--- src/rtl/clock_step_control.sv ---
`default_nettype none
// ============================================================================
// Module      : clock_step_control
// Description : SAP1 clock-enable generator. Produces mclk_en in free-run mode
//               (divided from mclk), in single-step mode (one pulse per
//               debounced button press) and holds it low forever once the CPU
//               raises HLT.
// Revision    : 1.0 - initial release
// ============================================================================
module clock_step_control #(
    parameter int DIV_WIDTH       = 8,
    parameter int DEBOUNCE_CYCLES = 16
) (
    input  logic                 mclk,
    input  logic                 mrst_n,
    input  logic                 run_mode,
    input  logic                 step_btn,
    input  logic [DIV_WIDTH-1:0] div,
    input  logic                 halt,
    output logic                 mclk_en,
    output logic                 halted,
    output logic                 stepping
);

    // Debounce counter is wide enough for the largest legal DEBOUNCE_CYCLES.
    localparam int                c_DB_W     = 16;
    localparam logic [c_DB_W-1:0] c_DB_LIMIT = c_DB_W'(DEBOUNCE_CYCLES);
    localparam logic [c_DB_W-1:0] c_DB_ONE   = c_DB_W'(1);
    localparam logic [DIV_WIDTH-1:0] c_PRESC_ONE  = DIV_WIDTH'(1);
    localparam logic [DIV_WIDTH-1:0] c_PRESC_ZERO = '0;

    // FSM encoding
    localparam logic [1:0] c_ST_STEP = 2'd0;
    localparam logic [1:0] c_ST_RUN  = 2'd1;
    localparam logic [1:0] c_ST_HALT = 2'd2;

    // Synchronizer stages
    logic r_run_meta;
    logic r_run_sync;
    logic r_btn_meta;
    logic r_btn_sync;

    // Debouncer state
    logic [c_DB_W-1:0] r_db_cnt;
    logic              r_db_level;
    logic              r_db_prev;

    // FSM, prescaler and registered outputs
    logic [1:0]           r_state;
    logic [DIV_WIDTH-1:0] r_presc;
    logic                 r_mclk_en;
    logic                 r_halted;
    logic                 r_stepping;

    // Combinational helpers
    logic                 w_step_req;
    logic [1:0]           w_state_nxt;
    logic                 w_presc_hit;
    logic [DIV_WIDTH-1:0] w_presc_inc;

    // Two-flop synchronizers for the asynchronous mode switch and button.
    always_ff @(posedge mclk or negedge mrst_n) begin
        if (!mrst_n) begin
            r_run_meta <= 1'b0;
            r_run_sync <= 1'b0;
            r_btn_meta <= 1'b0;
            r_btn_sync <= 1'b0;
        end else begin
            r_run_meta <= run_mode;
            r_run_sync <= r_run_meta;
            r_btn_meta <= step_btn;
            r_btn_sync <= r_btn_meta;
        end
    end

    // Debouncer: the level follows the button only after it has disagreed
    // with the current level for DEBOUNCE_CYCLES consecutive cycles; any
    // agreement in between restarts the count.
    always_ff @(posedge mclk or negedge mrst_n) begin
        if (!mrst_n) begin
            r_db_cnt   <= '0;
            r_db_level <= 1'b0;
            r_db_prev  <= 1'b0;
        end else begin
            r_db_prev <= r_db_level;
            if (r_btn_sync == r_db_level) begin
                r_db_cnt <= '0;
            end else if (r_db_cnt == c_DB_LIMIT) begin
                r_db_level <= r_btn_sync;
                r_db_cnt   <= '0;
            end else begin
                r_db_cnt <= r_db_cnt + c_DB_ONE;
            end
        end
    end

    // One-cycle step request on the rising edge of the debounced level.
    assign w_step_req = r_db_level & ~r_db_prev;

    // Prescaler compare against the live divisor, so a new div applies at
    // the very next comparison. A prescaler already past the new div simply
    // keeps counting through its natural 2^DIV_WIDTH wrap.
    assign w_presc_hit = (r_presc == div);
    assign w_presc_inc = r_presc + c_PRESC_ONE;

    // Next-state logic: HALT is sticky and halt overrides any mode change.
    always_comb begin
        w_state_nxt = r_state;
        if (r_state == c_ST_HALT) begin
            w_state_nxt = c_ST_HALT;
        end else if (halt) begin
            w_state_nxt = c_ST_HALT;
        end else begin
            case (r_state)
                c_ST_STEP: w_state_nxt = r_run_sync ? c_ST_RUN  : c_ST_STEP;
                c_ST_RUN:  w_state_nxt = r_run_sync ? c_ST_RUN  : c_ST_STEP;
                default:   w_state_nxt = c_ST_STEP;
            endcase
        end
    end

    // FSM state, prescaler and the registered outputs. Enables are only
    // issued when the machine stays in the same state across the edge, which
    // drops step requests that collide with a mode change and suppresses
    // every pulse when halt arrives.
    always_ff @(posedge mclk or negedge mrst_n) begin
        if (!mrst_n) begin
            r_state    <= c_ST_STEP;
            r_presc    <= '0;
            r_mclk_en  <= 1'b0;
            r_halted   <= 1'b0;
            r_stepping <= 1'b1;
        end else begin
            r_state    <= w_state_nxt;
            r_halted   <= (w_state_nxt == c_ST_HALT);
            r_stepping <= (w_state_nxt == c_ST_STEP);

            if ((w_state_nxt == c_ST_RUN) && (r_state == c_ST_RUN)) begin
                r_presc <= w_presc_hit ? c_PRESC_ZERO : w_presc_inc;
            end else begin
                // Cleared on RUN entry, parked at zero elsewhere.
                r_presc <= '0;
            end

            if ((w_state_nxt == c_ST_RUN) && (r_state == c_ST_RUN)) begin
                r_mclk_en <= w_presc_hit;
            end else if ((w_state_nxt == c_ST_STEP) && (r_state == c_ST_STEP)) begin
                r_mclk_en <= w_step_req;
            end else begin
                r_mclk_en <= 1'b0;
            end
        end
    end

    assign mclk_en  = r_mclk_en;
    assign halted   = r_halted;
    assign stepping = r_stepping;

endmodule
`default_nettype wire

--- config.mk ---
export PLATFORM = ihp-sg13g2
export DESIGN_NAME = clock_step_control
export DESIGN_NICKNAME = d
export VERILOG_FILES = /design/src/rtl/clock_step_control.sv
export SDC_FILE = /design/constraint.sdc
export NUM_CORES = 1
export LEC_CHECK = 0
export ABC_AREA = 1
export BUFFER_PORTS_ARGS = -buffer_cell sg13g2_buf_2
export CORE_UTILIZATION = 29
export CTS_BUF_LIST = sg13g2_buf_8
export DETAILED_ROUTE_END_ITERATION = 10
export GPL_TIMING_DRIVEN = 0
export HOLD_SLACK_MARGIN = 0.12
export PLACE_DENSITY = 0.55
export SYNTH_ARGS = -nofsm -noshare
export SYNTH_HDL_FRONTEND = slang
export SYNTH_SLANG_ARGS = --single-unit
--- constraint.sdc ---
create_clock -name mclk -period 1.2 [get_ports mclk]
set_input_delay 0 -clock mclk [delete_from_list [all_inputs] [get_ports mclk]]
set_output_delay 0 -clock mclk [all_outputs]
set_load 0.02 [all_outputs]
==> Yosys cells after proc, flatten, opt, wreduce, memory -nomap -nowiden <==
Index checks and enable logic that the tools add are counted.
{ "totals": {"register_bits": 35, "input_bits": 13, "out_inout_bits": 3, "elab_cells": 40} }
{ "classes": {"n_addsub": 2, "eq_ne": 7, "n_mux": 10, "n_bitwise": 3, "reduce_logical": 6} }
{ "ops": {"columns": ["op", "count"], "rows": [
  ["$mux 16", 2],
  ["$add 16x1->16 const B", 1],
  ["$eq 16x5->1 const B", 1],
  ["$mux 8", 2],
  ["$add 8x1->8 const B", 1],
  ["$eq 8x8->1", 1],
  ["$eq 2x1->1 const B", 2],
  ["$eq 2x2->1 const B", 2],
  ["$logic_not 2->1", 2],
  ["$mux 1", 4],
  ["$mux 2", 2],
  ["$logic_and 1x1->1", 2],
  ["$not 1->1", 2],
  ["$reduce_and 2->1", 1],
  ["$reduce_or 2->1", 1],
  ["$and 1x1->1", 1],
  ["$eq 1x1->1", 1]
]} }

==> Logic depth before layout (Yosys ltp) <==
Gate-level depths: netlist of the first run.
{ "logic_depth": {"word_depth": 9, "mapped_depth": 14, "ltp_nobuf": 14} }

==> Worst setup path before layout of the first run <==
OpenSTA, ideal clock, no wires.
{ "synth_path": {"kind": "register -> register", "from": "reg r_db_cnt[0]", "to": "reg r_db_cnt[15]", "setup_time_ns": 0.119, "arrival_ns": 1.183, "t_required_ns": 1.081, "slack_ns": -0.103, "stages_incl_launch_ff": 10, "path_buffers": 0, "period_less_slack_ns": 1.303, "path_cell_list": "dfrbpq_1 > nand2_2 > nor3_2 > nand4_1 > nor3_2 > nand4_1 > nor3_2 > nand2_2 > nand2_2 > nor2b_2"} }
{ "synth_between": {"elab_chain_len": 3, "word_cells_on_any_way": 4, "cone_classes": "add/sub (1); eq/ne (1); mux (2)"} }
{ "synth_rtl": {"columns": ["item", "line_no", "rtl"], "rows": [
  ["start, declared", "44", "logic [c_DB_W-1:0] r_db_cnt;"],
  ["start signal, assigned", "92", "r_db_cnt <= r_db_cnt + c_DB_ONE;"],
  ["$add 16x1->16 / $eq 16x5->1 (equally long branches)", "92, 88", null],
  ["$mux 16 (*)", "88", "end else if (r_db_cnt == c_DB_LIMIT) begin"],
  ["$mux 16 (*)", "86", "if (r_btn_sync == r_db_level) begin"]
]} }
Every way passes the cells marked *; elsewhere a longest branch is shown, timed or not.
A chain may end at the register's enable or synchronous reset.

==> Worst setup path in the final report of the first run <==
Same ends and word-level chain as after synthesis.

==> metrics.md, run 1 <==
| Metric | Value |
|---|---|
| Outcome | complete, but fails checks |
| Violated checks | setup timing |
| Power per cell area | slightly above 700 mW/mm^2 |
| VDD IR max | between 2000 and 3000 uV |
| Worst reg2reg path depth | 10 |
| Final worst slack | -102.8 ps |
| RSZ-0062 raised after global routing | yes |
| Slew HR | 90.59% |
| Final TNS setup | -263.2 ps |
| Comb pwr share | about 2.8% |
| Initial antenna violation count | 0 |
| Type of origin of the critical path | flop |
| Routed length per instance | around 19 um |
| Synth area leader | dfrbpq_1 |
| Min-delay src | div[7] |
| Worst-path clk slew | around 30 ps |
| Gr ovfl total | 0 |
| Tot GR Track Use | under 10% |
| Crit-path max FO | 4 |
| CTS Buffer Depth | 2 |
| Mapped Cells | approximately 160 |
| # setup viols final | 4 |
| Die X | 131.9 um |
| Dpl hpwl | 2893 um |
| Hold WC Path Type | in2reg |
| Num CTS Buffers | 9 |
| Sequential fraction of the synthesis area | between 60% and 70% |
| Tapcell Cnt | 0 |
| Vias per cell | roughly 5.2 |
| Number of global-route vias before repair | 1207 |
| Crit path to | r_db_cnt[15]$_DFF_PN0_ |
| Clock sink count | 34 |
| Drt pass-1 iters | 4 |
| Max-fanout violation count | 0 |
| Mapped Nets | about 170 |
| Switching share of power | around 15% |
| R2R Path End | r_db_cnt[15]$_DFF_PN0_ |
| Fin. Hold Viols | 0 |
| Static Leak | between 300 and 400 nW |
| Register Area | 0.001675 mm^2 |
| Max Transition Viols Final | 0 |
| Psw | approximately 0.37 mW |
| Seq pwr share | 61.3% |
| DRC Markers | 0 |
| Worst Skew | 3.130 ps |
| Minimum clock period | approximately 1300 ps |
| Placed instance area | 0.002912 mm^2 |
| Via count | around 1.1k |
| Synth cell types | 19 |
| Area of the multi-input gates | approximately 970 um^2 |
| CTS tree | built |
| R2r startpoint | r_db_cnt[0]$_DFF_PN0_ |
| CTS HTree Levels | 3 |
| Number of synthesized register bits | 34 |
| Core region area | 0.009117 mm^2 |
| Diode count | 0 |
| Die height | ~130 um |
| DIE AREA | around 0.017 mm^2 |
| Tightest Pin Transition | roughly 240 ps |
| DR iter-0 viols | 81 |
| First-pass GRT wire length | 6955 um |
| Crit Path Class | reg2reg |
| Final nets | ~230 |
| GPL Wtd Cong | 0.4450 |
| Share of the synthesized area in the top cell type | between 60% and 70% |
| Synthesized area | about 0.0027 mm^2 |
| Pint | roughly 2.1 mW |
| Design Power | between 2 and 3 mW |
| Clock power share | a little over a third |
| Later-pin clock latency in the skew report | ~170 ps |
| Yosys warning count | 1 |
| Final wirelength | 4188 um |
| Layout Cell Area excl Fill | roughly 0.0035 mm^2 |
| Share of cells above drive strength 1 | a little over a quarter |
| Largest net degree at the start of global routing | 9 |
| Synth top area cells | dfrbpq_1 61%, nor2_1 7.7%, nor3_1 7.0% |
| CP arrival | 1350 ps |
| Port bufs | 15 |
| I/O pin total | 16 |
| Std cell rows | 25 |
| Filler Cell Count | about 600 |
| Max cap viols | 0 |
| Worst setup path start | r_db_cnt[0]$_DFF_PN0_ |
| CTS Root Buffer Type | buf_8 |
| F_max | 767.6 MHz |
| Routed Antenna Nets | 0 |
| Reg2reg setup slack | -100 ps |
| Starting Density | about 30% |
| CP Data Required Time | approximately 1300 ps |
| Final period util | 108.6% |
| Area growth, synth to finish | 26.72% |
| Crit path capture type | flop |
| Avg Cell Area, Syn | 17.24 um^2 |
==> layout make-up <==
| class | count | share of cell area [%] |
|---|---|---|
| inverter | 26 | 4.522 |
| clock inverter | 7 | 1.104 |
| multi-input combinational | 97 | 28.23 |
| buffer | 1 | 0.2103 |
| timing repair buffer | 43 | 11.25 |
| clock buffer | 9 | 6.151 |
| sequential | 34 | 48.53 |
==> layer usage <==
layer | wire, um | up-vias | GRT usage [%]
Metal1 | - | 651 | -
Metal3 | 1887 | 8 | 6.524
Metal5 | 0 | - | 0
Metal2 | 2278 | 473 | 8.322
Metal4 | 23 | 0 | 0
==> timing repair <==
| item | in CTS | in global routing |
|---|---|---|
| cloned | 0 | 0 |
| setup buffers | 16 | 7 |
| endpoints found under the setup margin | 6 | 12 |
| pin swaps | 9 | 9 |
| endpoints found under the hold margin | 6 | 0 |
| hold buffers | 5 | 0 |
| resized for setup | 6 | 21 |
==> power groups by stage <==
stage,logic (mW),clock network [mW],registers [mW]
floorplan,0.0181,0,1.55
global placement,0.0497,0,1.55
detailed placement,0.0560,0,1.55
CTS,0.0689,0.917,1.54
global route,0.0787,0.972,1.54
finish,0.0705,0.900,1.54
==> cell families after synthesis <==
group | count (synthesis) | share of synthesized area (%)
simple gates | 84 | 26.92
flops | 34 | 61.16
buf+inv | 27 | 5.463
xor+xnor | 9 | 4.797
compound gates | 3 | 0.9993
mux | 1 | 0.6662
==> state kept, by name, indices dropped and copies added (netlist names) <==
register / count
mclk_en: 1
r_btn_meta: 1
halted: 1
r_db_prev: 1
r_btn_sync: 1
r_db_cnt: 16
r_db_level: 1
r_run_meta: 1
r_state: 1
r_presc: 8
stepping: 1
r_run_sync: 1
==> worst max-delay path: stages, from the launching register on <==
cell	delay, ps
dfrbpq_2	190
nand2_2	60
nor3_2	80
nand4_1	160
nor3_2	130
nand4_1	110
buf_2	110
nor3_2	130
nand2_2	80
nand2_2	40
nor2b_2	80
==> synth_stat cells <==
library cell   n
dfrbpq_1      34
nor2_1        29
inv_1         26
nor3_1        21
nand2_1       13
xor2_1         7
nand4_1        6
nand2_2        3
nor2b_1        3
nor3_2         3
nor4_1         3
o21ai_1        2
xnor2_1        2
a21oi_1        1
buf_1          1
mux2_1         1
nand2b_1       1
nand3_1        1
nor2b_2        1
==> worst min path at each step <==
stage | to | slack [ps] | depth (start not counted)
after detailed placement | r_run_meta$_DFF_PN0_ | 90 | 1
final | mclk_en$_DFF_PN0_ | 150 | 5
after global routing | mclk_en$_DFF_PN0_ | 170 | 5
after floorplan | r_btn_meta$_DFF_PN0_ | 30 | 0
after global placement | r_btn_meta$_DFF_PN0_ | 90 | 1
after CTS | mclk_en$_DFF_PN0_ | 150 | 5
==> metrics by stage <==
step	utilization (%)	instances	setup WS, ps	hold WS (ps)
floorplan	-	158	-92.66	32.23
global placement	31.38	173	-295.9	91.40
detailed placement	31.94	180	-291.9	92.00
CTS	37.00	216	-153.4	151.9
global route	37.85	217	-184.6	172.3
finish	37.85	217	-102.8	153.4
==> placed cells by master, fill, tap and decap left out <==
master          n
dlygate4sd3_1   5
mux2_1          1
nand2_1        10
nor3_2          8
buf_2          17
nor2_2          4
dfrbpq_1       29
o21ai_1         2
nor3_1         16
xnor2_1         2
nor2b_2         2
buf_1          22
dfrbpq_2        5
xor2_1          7
buf_8           9
nor2_1         25
a21oi_1         1
nand4_1         6
nand2b_1        1
nand3_1         1
inv_2           8
nand2_2         6
nor2b_1         2
nor4_1          3
inv_1          25
Note: power is estimated with default switching activity, not from simulation.
==> run 2, diff against run 1 <==
--- a/config.mk
+++ b/config.mk
@@ -5,14 +5,13 @@
 export SDC_FILE = /design/constraint.sdc
 export NUM_CORES = 1
 export LEC_CHECK = 0
-export ABC_AREA = 1
 export BUFFER_PORTS_ARGS = -buffer_cell sg13g2_buf_2
 export CORE_UTILIZATION = 29
 export CTS_BUF_LIST = sg13g2_buf_8
 export DETAILED_ROUTE_END_ITERATION = 10
 export GPL_TIMING_DRIVEN = 0
 export HOLD_SLACK_MARGIN = 0.12
-export PLACE_DENSITY = 0.55
+export PLACE_DENSITY = 0.54
 export SYNTH_ARGS = -nofsm -noshare
 export SYNTH_HDL_FRONTEND = slang
 export SYNTH_SLANG_ARGS = --single-unit
==> metrics.md, run 2 <==
| Metric | Value |
|---|---|
| Crit Path Class | reg2reg |
| Synth cell types | 26 (+7) |
| Gr ovfl total | 0 (unchanged) |
| Slew HR | 90.10% (-0.49 points) |
| Later-pin clock latency in the skew report | 160 ps (about the same) |
| Mapped Cells | 145 (-8.2%) |
| DRC Markers | 0 (unchanged) |
| Via count | 1137 (+0.44%) |
| CP arrival | 1190 ps (-160 ps) |
| Outcome | completed |
| Metal3 routed WL | 1902 um (+0.79%) |
| Crit path capture type | flop |
| Design Power | 2.493 mW (-0.69%) |
| Max cap viols | 0 (unchanged) |
| CTS Buffer Depth | 2 (unchanged) |
| DP Cell Count | 168 (-6.7%) |
| Synthesized area | 0.002863 mm^2 (+5.1%) |
| Num CTS Buffers | 9 (unchanged) |
| Compound-Gate Fraction of Synth Area | 4.373% (+3.4 points) |
| RSZ-0062 raised after global routing | no |
| Max-fanout violation count | 0 (unchanged) |
| Worst-path clk slew | 30 ps (about the same) |
| # setup viols final | 0 (-4) |
| Routed Antenna Nets | 0 (unchanged) |
| Synth top area cells | dfrbpq_1 58%, xnor2_1 6.6%, xor2_1 6.1% |
| Diode count | 0 (unchanged) |
| CP max-delay cell | dfrbpq_2 |
| Number of synthesized register bits | 34 (unchanged) |
| CTS Root Buffer Type | buf_8 |
| Post-synth top cells | 34 x dfrbpq_1, 18 x nor2_1, 13 x xnor2_1 |
| Tapcell Cnt | 0 (unchanged) |
| Worst Skew | 2.257 ps (-0.8728 ps) |
| Worst path top cell family by delay | simple AND/OR/NAND/NOR gates |
| Crit-path max FO | 8 (+4) |
| Minimum clock period | 1141 ps (-161.7 ps) |
| Dpl hpwl | 3198 um (+11%) |
| Leading registers by flop count | r_db_cnt: 16 flops, r_presc: 8 flops |
| Share of the synthesized area in the top cell type | 58.17% (-3.0 points) |
| Detail Route Metal4 WL | 36 um (+57%) |
| Crit path buffers/inverters | 3 (+2) |
| Largest net degree at the start of global routing | 9 (unchanged) |
| VDD IR max | 2523 uV (-9.9%) |
| Critical path cell sequence | and4_1, buf_8, nand3_1, buf_4, buf_4, nor3_2, mux2_1 |
| I/O pin total | 16 (unchanged) |
| Static Leak | 389.0 nW (+5.0%) |
| Synth area leader | dfrbpq_1 |
| Post-synthesis xor/xnor area fraction | 12.67% (+7.9 points) |
| Area growth, synth to finish | 18.25% |
| Port bufs | 15 (unchanged) |
| Largest register FFs | 16 (unchanged) |
| Filler Cell Count | 592 (+1.0%) |
| Initial antenna violation count | 0 (unchanged) |
| Finished Layout Cells | 189 (-13%) |
| Fin Hold WS | 177.5 ps (+24.09 ps) |
| Fin. Hold Viols | 0 (unchanged) |
| F_max | 876.4 MHz (+14%) |
| Die height | 134.4 um (+1.9%) |
| GPL Wtd Cong | 0.4451 (about the same) |
| Most used DFF post-synth | dfrbpq_1 |
| Tightest Pin Transition | 248.2 ps (+12.22 ps) |
| CP Data Required Time | 1250 ps (about the same) |
| Number of global-route vias before repair | 1212 (+0.41%) |
| Std cell rows | 25 (unchanged) |
| Routed length per instance | 22.67 um (+17%) |
| DR iter-0 viols | 55 (-32%) |
| Power per cell area | 736.4 mW/mm^2 (+1.2%) |
| Clock sink count | 34 (unchanged) |
| Multiplexer share of the synthesized area | 1.267% (+0.60 points) |
| Yosys warning count | 1 (unchanged) |
| Most frequent cells in the layout | 31 x dfrbpq_1, 18 x nor2_1, 15 x buf_2 |
| Hold WC Path Type | in2reg |
| Critical path's most frequent cell | buf_4 |
| Simple-gate share of the synthesized area | 20.53% (-6.4 points) |
| Sequential fraction of the synthesis area | 58.17% (-3.0 points) |
| Die X | 134.4 um (+1.9%) |
| Final nets | 198 (-12%) |
| Largest family of logic cells by synthesized area | simple AND/OR/NAND/NOR gates |
| Vias per cell | 6.016 (+15%) |
| First-pass GRT wire length | 7264 um (+4.4%) |
| DIE AREA | 0.01805 mm^2 (+3.8%) |
| Mapped Nets | 158 (-7.6%) |
| Share of cells above drive strength 1 | 17.46% (-9.7 points) |
| Core region area | 0.009344 mm^2 (+2.5%) |
| Starting Density | 30.64% (+0.77 points) |
| Drt pass-1 iters | 4 (unchanged) |
| Final wirelength | 4285 um (+2.3%) |
| CTS tree | built |
| Avg Cell Area, Syn | 19.75 um^2 (+15%) |
| Tot GR Track Use | 3.579% (-0.086 points) |
| Most common cell in the synthesized netlist | dfrbpq_1 |
| Max Transition Viols Final | 0 (unchanged) |
| CP max stage delay | 210 ps (+20 ps) |
| Type of origin of the critical path | flop |
| Largest reg by FF count | r_db_cnt |
| Most common cell after layout, fill and taps aside | dfrbpq_1 |
| Routed length on Metal2 | 2346 um (+3.0%) |
| Final period util | 95.09% (-13 points) |
| CTS HTree Levels | 3 (unchanged) |
## run 2: logic make-up after synthesis
group,after synthesis
AND/OR/NAND/NOR,61
flip-flops,34
multiplexers,2
XOR/XNOR,25
buffers and inverters,10
AO/OA/AOI/OAI,13
## run 2: where the power goes
part / total [mW] / internal [mW] / switching [mW]
registers: 1.55 / 1.54 / 0.00781
logic: 0.0634 / 0.0301 / 0.0334
clock network: 0.884 / 0.565 / 0.319
## run 2: final timing paths
path	from	to	slack [ps]	cells after the start
hold reg to reg	r_run_meta$_DFF_PN0_	r_run_sync$_DFF_PN0_	190	0
setup / recovery	r_db_cnt[0]$_DFF_PN0_	r_db_cnt[15]$_DFF_PN0_	60	7
setup reg to reg	r_db_cnt[0]$_DFF_PN0_	r_db_cnt[15]$_DFF_PN0_	60	7
max in group asynchronous	mrst_n	r_db_cnt[9]$_DFF_PN0_	750	3
min in group asynchronous	mrst_n	r_run_sync$_DFF_PN0_	330	3
hold / removal	div[2]	mclk_en$_DFF_PN0_	180	5
## run 2: area by class of cell
cell class	count	area, um^2	area share [%]
Clock buffer	9	212.3	6.270
Multi-Input combinational cell	101	1112	32.85
Timing Repair Buffer	29	272.2	8.039
Sequential cell	34	1671	49.36
Buffer	4	52.62	1.554
Inverter	6	32.66	0.9646
Clock inverter	6	32.66	0.9646
## run 2: worst reg2reg max path, delay by kind of cell, from the launching register on
family                 cells  stage delay (ps)
AND/OR/NAND/NOR            3              380
buffers and inverters      3              280
flip-flops                 1              210
multiplexers               1              170
## run 2: metal layers
metal	up-vias	track usage (%)	share of wire (%)
Metal1	614	-	-
Metal5	-	0	0
Metal2	515	8.735	55
Metal3	8	5.874	44
Metal4	0	0.02608	0.84
## run 2: metrics by stage
step	TNS, ps	util (%)	cell area, um^2	setup WS, ps
after floorplan	0	-	2863	159.0
after global placement	0	32.10	2999	98.09
after detailed placement	-101.6	32.72	3057	-56.58
after CTS	0	35.92	3357	14.17
after global routing	0	36.23	3386	8.759
final	0	36.23	3386	58.91
## run 2: what timing repair did
| item | 4_1_cts | 5_1_grt |
|---|---|---|
| pin swaps | 0 | 1 |
| setup buffers | 0 | 3 |
| hold buffers | 3 | 0 |
| resized for setup | 3 | 2 |
| endpoints found under the setup margin | 4 | 4 |
| gates cloned | 0 | 0 |
| endpoints found under the hold margin | 6 | 0 |
